$ cat src/rtl/mel_log_compress.sv
// Log-compression stage after the mel filterbank: captures a frame of mel energies,
// then streams Mitchell-approximated log2 values over a valid/ready handshake.
module mel_log_compress #(
    parameter int IN_WIDTH    = 24,
    parameter int NUM_FILTERS = 26,
    parameter int FRAC_BITS   = 4,
    parameter int OUT_WIDTH   = 16
) (
    input  logic                             clk,
    input  logic                             rst,
    input  logic [NUM_FILTERS*IN_WIDTH-1:0]  mel_in,
    input  logic                             mel_valid,
    output logic                             busy,
    output logic [OUT_WIDTH-1:0]             log_data,
    output logic                             log_valid,
    input  logic                             log_ready,
    output logic [$clog2(NUM_FILTERS)-1:0]   log_index,
    output logic                             log_last,
    output logic [7:0]                       drop_count
);

    localparam int IDX_W = $clog2(NUM_FILTERS);
    localparam int PW    = $clog2(IN_WIDTH);
    localparam logic [IDX_W-1:0] LAST_IDX = IDX_W'(NUM_FILTERS - 1);

    typedef enum logic [1:0] {
        IDLE = 2'd0,
        LOAD = 2'd1,
        EMIT = 2'd2
    } state_t;

    state_t                     state_q;
    logic signed [IN_WIDTH-1:0] buf_q [NUM_FILTERS];
    logic [OUT_WIDTH-1:0]       log_data_q;
    logic                       log_valid_q;
    logic [IDX_W-1:0]           log_index_q;
    logic                       log_last_q;
    logic                       busy_q;
    logic [7:0]                 drop_q;

    logic                       handshake_s;
    logic                       at_last_s;
    logic                       capture_s;
    logic                       drop_s;
    logic [IDX_W-1:0]           sel_d;
    logic [OUT_WIDTH-1:0]       log_d;

    // Mitchell log2: integer part is the MSB position, fraction is the bits just below it.
    function automatic logic [OUT_WIDTH-1:0] log2_fn(input logic signed [IN_WIDTH-1:0] x);
        logic [IN_WIDTH-1:0]  mag;
        logic [IN_WIDTH-1:0]  norm;
        logic [PW-1:0]        p;
        logic [FRAC_BITS-1:0] f;
        logic [OUT_WIDTH-1:0] res;
        mag = x;
        p   = '0;
        for (int b = 0; b < IN_WIDTH - 1; b++) begin
            if (mag[b]) begin
                p = PW'(b);
            end else begin
                p = p;
            end
        end
        norm = mag << (PW'(IN_WIDTH - 1) - p);
        f    = norm[IN_WIDTH-2 -: FRAC_BITS];
        res  = '0;
        if (!x[IN_WIDTH-1] && (x != '0)) begin
            res[PW+FRAC_BITS-1:0] = {p, f};
        end else begin
            res = '0;
        end
        return res;
    endfunction

    // Handshake decode, next element selection and drop/accept decisions.
    always_comb begin
        handshake_s = log_valid_q && log_ready;
        at_last_s   = (log_index_q == LAST_IDX);
        if ((state_q == EMIT) && !at_last_s) begin
            sel_d = log_index_q + IDX_W'(1);
        end else begin
            sel_d = '0;
        end
        log_d = log2_fn(buf_q[sel_d]);
        case (state_q)
            IDLE: begin
                capture_s = mel_valid;
                drop_s    = 1'b0;
            end
            LOAD: begin
                capture_s = 1'b0;
                drop_s    = mel_valid;
            end
            EMIT: begin
                capture_s = mel_valid && handshake_s && at_last_s;
                drop_s    = mel_valid && !(handshake_s && at_last_s);
            end
            default: begin
                capture_s = 1'b0;
                drop_s    = 1'b0;
            end
        endcase
    end

    // Frame buffer; contents are don't-care after reset so it carries no reset.
    always_ff @(posedge clk) begin
        if (capture_s && !rst) begin
            for (int i = 0; i < NUM_FILTERS; i++) begin
                buf_q[i] <= mel_in[i*IN_WIDTH +: IN_WIDTH];
            end
        end else begin
            for (int i = 0; i < NUM_FILTERS; i++) begin
                buf_q[i] <= buf_q[i];
            end
        end
    end

    // Control FSM with registered stream outputs and saturating drop counter.
    always_ff @(posedge clk) begin
        if (rst) begin
            state_q     <= IDLE;
            log_data_q  <= '0;
            log_valid_q <= 1'b0;
            log_index_q <= '0;
            log_last_q  <= 1'b0;
            busy_q      <= 1'b0;
            drop_q      <= 8'd0;
        end else begin
            if (drop_s && (drop_q != 8'hFF)) begin
                drop_q <= drop_q + 8'd1;
            end
            case (state_q)
                IDLE: begin
                    if (mel_valid) begin
                        state_q <= LOAD;
                        busy_q  <= 1'b1;
                    end
                end
                LOAD: begin
                    log_data_q  <= log_d;
                    log_index_q <= '0;
                    log_last_q  <= (LAST_IDX == '0);
                    log_valid_q <= 1'b1;
                    state_q     <= EMIT;
                end
                EMIT: begin
                    if (handshake_s && at_last_s) begin
                        log_valid_q <= 1'b0;
                        log_last_q  <= 1'b0;
                        if (mel_valid) begin
                            state_q <= LOAD;
                        end else begin
                            state_q <= IDLE;
                            busy_q  <= 1'b0;
                        end
                    end else if (handshake_s) begin
                        log_data_q  <= log_d;
                        log_index_q <= sel_d;
                        log_last_q  <= (sel_d == LAST_IDX);
                    end
                end
                default: begin
                    state_q     <= IDLE;
                    log_valid_q <= 1'b0;
                    log_last_q  <= 1'b0;
                    busy_q      <= 1'b0;
                end
            endcase
        end
    end

    assign busy       = busy_q;
    assign log_data   = log_data_q;
    assign log_valid  = log_valid_q;
    assign log_index  = log_index_q;
    assign log_last   = log_last_q;
    assign drop_count = drop_q;

endmodule

$ cat config.mk
export PLATFORM = ihp-sg13g2
export DESIGN_NAME = mel_log_compress
export DESIGN_NICKNAME = d
export VERILOG_FILES = /design/src/rtl/mel_log_compress.sv
export SDC_FILE = /design/constraint.sdc
export NUM_CORES = 1
export LEC_CHECK = 0
export ABC_CLOCK_PERIOD_IN_PS = 2850
export BUFFER_PORTS_ARGS = -buffer_cell sg13g2_buf_1
export CAP_MARGIN = 0
export CELL_PAD_IN_SITES_DETAIL_PLACEMENT = 1
export CELL_PAD_IN_SITES_GLOBAL_PLACEMENT = 1
export CORE_MARGIN = 25
export CORE_UTILIZATION = 47
export CTS_CLUSTER_DIAMETER = 30
export DETAILED_ROUTE_END_ITERATION = 12
export HOLD_SLACK_MARGIN = 0.05
export PLACE_DENSITY_LB_ADDON = 0.1
export SYNTH_ARGS = -nofsm -noshare
export SYNTH_HDL_FRONTEND = slang
export SYNTH_SLANG_ARGS = --single-unit
$ cat constraint.sdc
create_clock -name clk -period 2.85 [get_ports clk]
set_input_delay 0 -clock clk [delete_from_list [all_inputs] [get_ports clk]]
set_output_delay 0 -clock clk [all_outputs]
set_load 0.05 [all_outputs]
==> results.json, run 1 <==
{
  "status": "finished, violations left",
  "failed_checks": "max-fanout violations, negative setup slack",
  "synth-seq-area-share": 0.525,
  "clockBufferDepth": 4,
  "insertion_delay_ns": 0.44,
  "htree_levels": 5,
  "grt-ovfl-total": 0,
  "synth_cell_types": 40,
  "drv_cap": 0,
  "critPathArrivalTime_ns": 4.01,
  "cts.sinks": 651,
  "slew_violations": 0,
  "finalHoldViolations": 0,
  "ir_worst_vdd_mv": 20.6,
  "finalSetupViolCount": 19,
  "yosys.area.top_type": "dfrbpq_1",
  "antenna_found_initial": 5,
  "drive_gt1_frac": 0.130,
  "n_fill_cell": 7126,
  "wl_metal3_um": 116000,
  "dr.pass1.iters": 5,
  "dp_worst_setup_slack_ns": -0.220,
  "metal2_length_um": 153000,
  "post_drt_wl_per_cell_um": 59.9,
  "synth_ff_type": "dfrbpq_1",
  "place_congestion": 0.592,
  "drc": 0,
  "pwr_density_cell_nw_per_um2": 415,
  "cts_inserted_buffers": 241,
  "syn_area_um2": 60700,
  "critPathKind": "register to register",
  "dieArea_um2": 168000,
  "endpoint_kind": "register",
  "p_leak_nw": 2110,
  "fp.dieH_um": 409,
  "worst_hold_path_type": "primary input to register",
  "worst_slew_pin_slew_ns": 0.743,
  "fmax_mhz": 269,
  "port_buffers": 652,
  "dp.cells": 4541,
  "ant_nets": 0,
  "cp_data_required_time_ns": 3.14,
  "vias": 43000,
  "post-route-period-util": 1.31,
  "io_pins": 660,
  "grt_first_pass_wirelength_um": 385000,
  "wl_um": 341000,
  "rows": 94,
  "fanout_violations": 1,
  "syn2layout_area_growth_pct": 61.3,
  "finalCriticalPeriod_ns": 3.72,
  "drt_iter0_markers": 6656,
  "core_um2": 127000,
  "whs_ns": 0.127,
  "synth.ff_latch_count": 651,
  "grt.total_usage": 0.216,
  "tapCellCount": 0,
  "cts_tree": "done",
  "fin_nets": 6168,
  "synthCells": 2876,
  "viasPerCell": 7.56,
  "hpwl_um": 160000,
  "ys_warn_count": 7,
  "power_w": 0.0407,
  "clk_pin_slew_ns": 0.02,
  "fin_skew_ns": 0.0272,
  "layout_setup_ws_ns": -0.870,
  "relSlewSlack": 0.704,
  "wl_metal4_um": 68900,
  "regArea_um2": 31900,
  "critPathMaxFanout": 8,
  "synth_top_cells_by_area": "dfrbpq_1, mux2_1, o21ai_1",
  "initial_core_util": 0.477,
  "multi_input_area_um2": 25600,
  "post-route-util": 0.769,
  "instances_no_fill": 5682,
  "rsz0062_at_grt": "true",
  "cts_root_buf": "buf_16",
  "die_w_um": 409,
  "grt_max_degree": 17,
  "first_global_vias": 37900,
  "synth_top_area_frac": 0.525,
  "syn_area_per_cell_um2": 21.1,
  "start_kind": "register"
}
==> logic make-up after synthesis <==
group | share of synthesized area
compound gates | 0.0840
mux | 0.241
buf+inv | 0.0577
xor+xnor | 0.00287
other cells | 0.000239
simple gates | 0.0893
flops | 0.525
==> worst max-delay path, cell delays in order (launching register included) <==
cell      delay (ns)
dfrbpq_2        0.20
buf_2           0.11
nand2b_1        0.20
o21ai_1         0.34
buf_1           0.17
nor2_1          0.12
buf_8           0.14
buf_1           0.13
a221oi_1        0.23
buf_2           0.19
a22oi_1         0.13
a221oi_1        0.27
inv_1           0.18
a221oi_1        0.21
or2_2           0.24
buf_2           0.15
o21ai_1         0.09
o21ai_1         0.14
nand3b_1        0.16
a21o_1          0.18
==> cell usage after synthesis, types with 60 or more instances <==
| cell type | count |
|---|---|
| mux2_1 | 764 |
| dfrbpq_1 | 651 |
| o21ai_1 | 170 |
| nand2_1 | 139 |
| a21oi_1 | 122 |
| buf_1 | 119 |
| nand3_1 | 98 |
| nor2_1 | 88 |
| a221oi_1 | 75 |
| buf_2 | 73 |
| a22oi_1 | 60 |
==> metrics by stage <==
| stage | TNS [ns] | cell area (um2) |
|---|---|---|
| finish | -5.58 | 98000 |
| global placement | -1.12 | 73300 |
| CTS | -0.0428 | 96700 |
| global route | -5.38 | 98000 |
| floorplan | 0 | 65500 |
| detailed placement | -1.22 | 73300 |
==> layout make-up <==
class / count / share of cell area
Sequential cell: 651 / 0.326
Multi-Input combinational cell: 1884 / 0.262
Timing Repair Buffer: 2047 / 0.235
Clock buffer: 266 / 0.118
Tie cell: 658 / 0.0487
Clock inverter: 114 / 0.00807
Inverter: 57 / 0.00322
Antenna cell: 5 / 0.000278
==> routing by layer <==
layer | vias to the layer above | global-route usage | part of all wire
Metal5 | - | 0.00145 | 0.0068
Metal4 | 281 | 0.0662 | 0.20
Metal2 | 21600 | 0.555 | 0.45
Metal3 | 5352 | 0.274 | 0.34
Metal1 | 15700 | - | -
==> path summary, 6_finish.rpt <==
path,start,to,slack (ns),cells after the start
setup / recovery,log_index[0],log_data[1],-0.87,19
hold / removal,mel_in[134],buf_q[5][14],0.13,3
setup reg to reg,log_index[0],log_data[1],-0.87,19
hold reg to reg,drop_count[7],drop_count[7],0.30,2
==> flip-flops by register name, summed over array words and instances (netlist names) <==
name / flops
log_data: 9
log_index: 5
buf_q: 624
log_last: 1
busy: 1
state_q: 2
drop_count: 8
log_valid: 1
==> placed cells by master, fill, tap and decap left out, types with 10 or more instances in the layout <==
cell type / Yosys / final
buf_1: 119 / 1085
mux2_1: 764 / 759
tiehi: 1 / 651
dfrbpq_1: 651 / 646
dlygate4sd3_1: 0 / 642
buf_16: 2 / 250
o21ai_1: 170 / 170
buf_2: 73 / 167
nand2_1: 139 / 133
inv_1: 56 / 106
a21oi_1: 122 / 105
nand3_1: 98 / 98
buf_8: 33 / 96
nor2_1: 88 / 81
a221oi_1: 75 / 75
buf_4: 55 / 73
a22oi_1: 60 / 60
and2_1: 56 / 55
inv_2: 1 / 49
a21o_1: 48 / 45
nand2b_1: 44 / 42
nor3_1: 43 / 33
nand4_1: 25 / 25
a21oi_2: 7 / 24
nor2b_1: 27 / 23
mux4_1: 20 / 20
inv_4: 0 / 16
or2_1: 16 / 15
nor4_1: 21 / 15
nor4_2: 7 / 13
nor3_2: 1 / 11
nand3b_1: 10 / 10
nor2_2: 3 / 10
or3_1: 10 / 10
==> power by group <==
part | switching (W) | internal, W
combinational | 0.00305 | 0.00264
sequential | 0.00121 | 0.0147
clock | 0.00599 | 0.0131
==> what timing repair did <==
| action | CTS | global route |
|---|---|---|
| setup endpoints to repair | 8 | 9 |
| hold endpoints to repair | 636 | 12 |
| hold buffers | 630 | 12 |
| resized for setup | 84 | 103 |
| setup buffers | 58 | 65 |
| pin swaps | 60 | 74 |
No activity file was read; power rests on OpenSTA's default activity.
==> run 2: changes to the inputs <==
--- a/config.mk
+++ b/config.mk
@@ -14,7 +14,7 @@
 export CORE_UTILIZATION = 47
 export CTS_CLUSTER_DIAMETER = 30
 export DETAILED_ROUTE_END_ITERATION = 12
-export HOLD_SLACK_MARGIN = 0.05
+export HOLD_SLACK_MARGIN = 0.15
 export PLACE_DENSITY_LB_ADDON = 0.1
 export SYNTH_ARGS = -nofsm -noshare
 export SYNTH_HDL_FRONTEND = slang
==> run 2 against run 1 <==
  * The flow now stops in clock tree synthesis
  * Area after synthesis unchanged
  * Synthesized cell count unchanged
==> results.json, run 2 <==
{
  "status": "stopped before the end",
  "lastStage": "clock tree synthesis",
  "error_line": "[ERROR DPL-0033] detailed placement checks failed during check placement.",
  "synth_cell_types": 40,
  "htree_levels": 5,
  "cts_inserted_buffers": 241,
  "initial_core_util": 0.477,
  "ys_warn_count": 7,
  "die_w_um": 409,
  "synth-seq-area-share": 0.525,
  "synth_ff_type": "dfrbpq_1",
  "cts.sinks": 651,
  "hpwl_um": 160000,
  "dp_worst_setup_slack_ns": -0.220,
  "synth_commonest_cells": "mux2_1, dfrbpq_1, o21ai_1",
  "syn_area_um2": 60700,
  "yosys.area.top_type": "dfrbpq_1",
  "clockBufferDepth": 4,
  "synth.ff_latch_count": 651,
  "rows": 94,
  "hold_buffers": 996,
  "io_pins": 660,
  "cts_root_buf": "buf_16",
  "fp.dieH_um": 409,
  "cts_setup_buffers": 58,
  "synth_top_cells_by_area": "dfrbpq_1, mux2_1, o21ai_1",
  "yosysMostFrequentCell": "mux2_1",
  "syn_area_per_cell_um2": 21.1,
  "synth_top_area_frac": 0.525,
  "port_buffers": 652,
  "synthCells": 2876,
  "ctsResizeCount": 84,
  "place_congestion": 0.592,
  "dp.cells": 4541
}
[run 2: kinds of logic after synthesis]
kind of cell              count (synthesis)  synth area share
and+or+nand+nor                         606            0.0893
buffers and inverters                   339            0.0577
muxes                                   784             0.241
DFF                                     651             0.525
other                                     2          0.000239
xor gates and xnor gates                 12           0.00287
AOI/OAI and AO/OA                       482            0.0840
[run 2: through the flow]
| step | setup TNS [ns] | utilization | hold WS, ns | area (um2) |
|---|---|---|---|---|
| 2_1_floorplan | 0 | - | 0.0956 | 65500 |
| 3_3_place_gp | -1.12 | 0.575 | 0.161 | 73300 |
| 3_5_place_dp | -1.22 | 0.575 | 0.164 | 73300 |
==> run 3: changes to the inputs <==
==> config.mk (replaced) <==
export PLATFORM = ihp-sg13g2
export DESIGN_NAME = mel_log_compress
export DESIGN_NICKNAME = d
export VERILOG_FILES = /design/src/rtl/mel_log_compress.sv
export SDC_FILE = /design/constraint.sdc
export NUM_CORES = 1
export LEC_CHECK = 0
export ABC_CLOCK_PERIOD_IN_PS = 2850
export BUFFER_PORTS_ARGS = -buffer_cell sg13g2_buf_1
export CAP_MARGIN = 0
export CORE_MARGIN = 25
export CORE_UTILIZATION = 35
export DETAILED_ROUTE_END_ITERATION = 12
export PLACE_DENSITY_LB_ADDON = 0.15
export SYNTH_ARGS = -nofsm -noshare
export SYNTH_HDL_FRONTEND = slang
export SYNTH_SLANG_ARGS = --single-unit
==> run 3 against run 2 <==
  * The flow now finishes, with violations (max-fanout violations, negative setup slack)
==> results.json, run 3 (synthesis results as in run 1) <==
{
  "tns_ns": -0.314,
  "worstHoldStart": "mel_in[567]",
  "ant_nets": 0,
  "relSlewSlack": 0.849,
  "critPathArrivalTime_ns": 3.18,
  "reg2reg_depth": 21,
  "drv_cap": 0,
  "finalHoldViolations": 0,
  "rows": 109,
  "grt_max_degree": 17,
  "port_buffers": 652,
  "layout_common_cells": "buf_1, mux2_1, tiehi",
  "core_um2": 171000,
  "htree_levels": 4,
  "viasPerCell": 5.69,
  "r2r_start": "log_index[0]",
  "largest_reg_flops": 624,
  "grt-ovfl-total": 0,
  "layout_setup_ws_ns": -0.0973,
  "insertion_delay_ns": 0.37,
  "holdPathStages": 3,
  "cts_tree": "done",
  "drive_gt1_frac": 0.0919,
  "wl_um": 207000,
  "cts_root_buf": "buf_16",
  "clockBufferDepth": 3,
  "rsz0062_at_grt": "true",
  "largest_register": "buf_q",
  "cp_data_required_time_ns": 3.08,
  "hpwl_um": 166000,
  "fmax_mhz": 339,
  "placed_area_um2": 73500,
  "finalCriticalPeriod_ns": 2.95,
  "critPathKind": "register to register",
  "r2r_end": "log_data[3]",
  "fanout_violations": 1,
  "syn2layout_area_growth_pct": 48.8,
  "endpoint_kind": "register",
  "instances_no_fill": 5362,
  "antenna_found_initial": 1,
  "worst_slew_pin_slew_ns": 0.378,
  "final_common_cell": "buf_1",
  "antenna_cells": 0,
  "failed_checks": "max-fanout violations, negative setup slack",
  "holdPathEnd": "buf_q[23][15]",
  "place_congestion": 0.582,
  "tapCellCount": 0,
  "r2r_setup_slack_ns": -0.1,
  "grt.total_usage": 0.120,
  "design_area_um2": 90400,
  "fin_nets": 5977,
  "fin_skew_ns": 0.0183,
  "dieArea_um2": 218000,
  "cts.sinks": 651,
  "pwr_density_cell_nw_per_um2": 319,
  "start_kind": "register",
  "die_w_um": 467,
  "first_global_vias": 31700,
  "status": "finished, violations left",
  "post_drt_wl_per_cell_um": 38.7,
  "dp.cells": 4544,
  "ir_worst_vdd_mv": 6.54,
  "vias": 30500,
  "slew_violations": 0,
  "p_leak_nw": 5840,
  "dr.pass1.iters": 5,
  "cts_inserted_buffers": 99,
  "grt_first_pass_wirelength_um": 282000,
  "io_pins": 660,
  "post-route-period-util": 1.03,
  "initial_core_util": 0.355,
  "drt_iter0_markers": 2153,
  "fp.dieH_um": 467,
  "clk_pin_slew_ns": 0.03,
  "critPathMaxFanout": 5,
  "drc": 0,
  "worst_hold_path_type": "primary input to register",
  "finalSetupViolCount": 4
}
[run 3: how the worst max path moves through the flow]
stage / start / to / slack (ns) / cells after the start
after floorplan: log_index[2] / log_data[0] / 0.03 / 21
after global placement: log_index[0] / log_data[0] / -0.29 / 18
after detailed placement: state_q[1] / log_data[0] / -0.45 / 21
after CTS: log_index[0] / log_data[0] / -0.07 / 19
after global routing: log_index[0] / log_data[3] / -0.24 / 21
final: log_index[0] / log_data[3] / -0.1 / 21
[run 3: layout make-up]
cell class                      instances  area (um2)
Clock buffer                          114        5170
Fill cell                            9134       80900
Inverter                               57         312
Multi-Input combinational cell       1884       25600
Sequential cell                       651       31900
Tie cell                              658        4780
Timing Repair Buffer                 1998       22600
[run 3: power breakdown]
part	total, W	internal, W	switching, W
Combinational	0.00463	0.00263	0.00200
Clock	0.00880	0.00580	0.00299
Sequential	0.0154	0.0147	0.000726
Total	0.0288	0.0231	0.00572
[run 3: through the flow]
stage | utilization | worst slack (ns) | hold WS [ns] | power, W
after global routing | 0.528 | -0.237 | 0.0552 | 0.0297
after floorplan | - | 0.0285 | 0.0956 | 0.0177
after CTS | 0.522 | -0.0735 | 0.0589 | 0.0288
after global placement | 0.429 | -0.292 | 0.162 | 0.0194
after detailed placement | 0.429 | -0.451 | 0.162 | 0.0194
final | 0.528 | -0.0973 | 0.186 | 0.0288
[run 3: per-layer routing]
metal / GRT usage / wire length (um) / vias to the layer above
Metal2: 0.292 / 106000 / 14400
Metal1: - / - / 15200
Metal4: 0.00369 / 8410 / 17
Metal5: 0.000499 / 334 / -
Metal3: 0.195 / 92100 / 920
[run 3: what timing repair did]
item,4_1_cts,5_1_grt
setup buffers,29,55
endpoints found under the hold margin,631,0
endpoints found under the setup margin,8,8
resized for setup,47,102
hold buffers,627,0
pin swaps,30,79
[run 3: worst max-delay path: stages (launching register included)]
cell,delay (ns)
dfrbpq_2,0.23
buf_8,0.09
nand2_2,0.08
xor2_1,0.14
buf_4,0.17
buf_2,0.12
buf_8,0.09
mux2_1,0.10
a21oi_1,0.08
a221oi_1,0.18
buf_2,0.15
a21oi_2,0.08
buf_2,0.10
or4_1,0.21
nor4_2,0.22
buf_1,0.12
nor2b_2,0.15
and2_1,0.11
mux2_1,0.11
a221oi_1,0.10
a21o_1,0.14
nand3_1,0.04
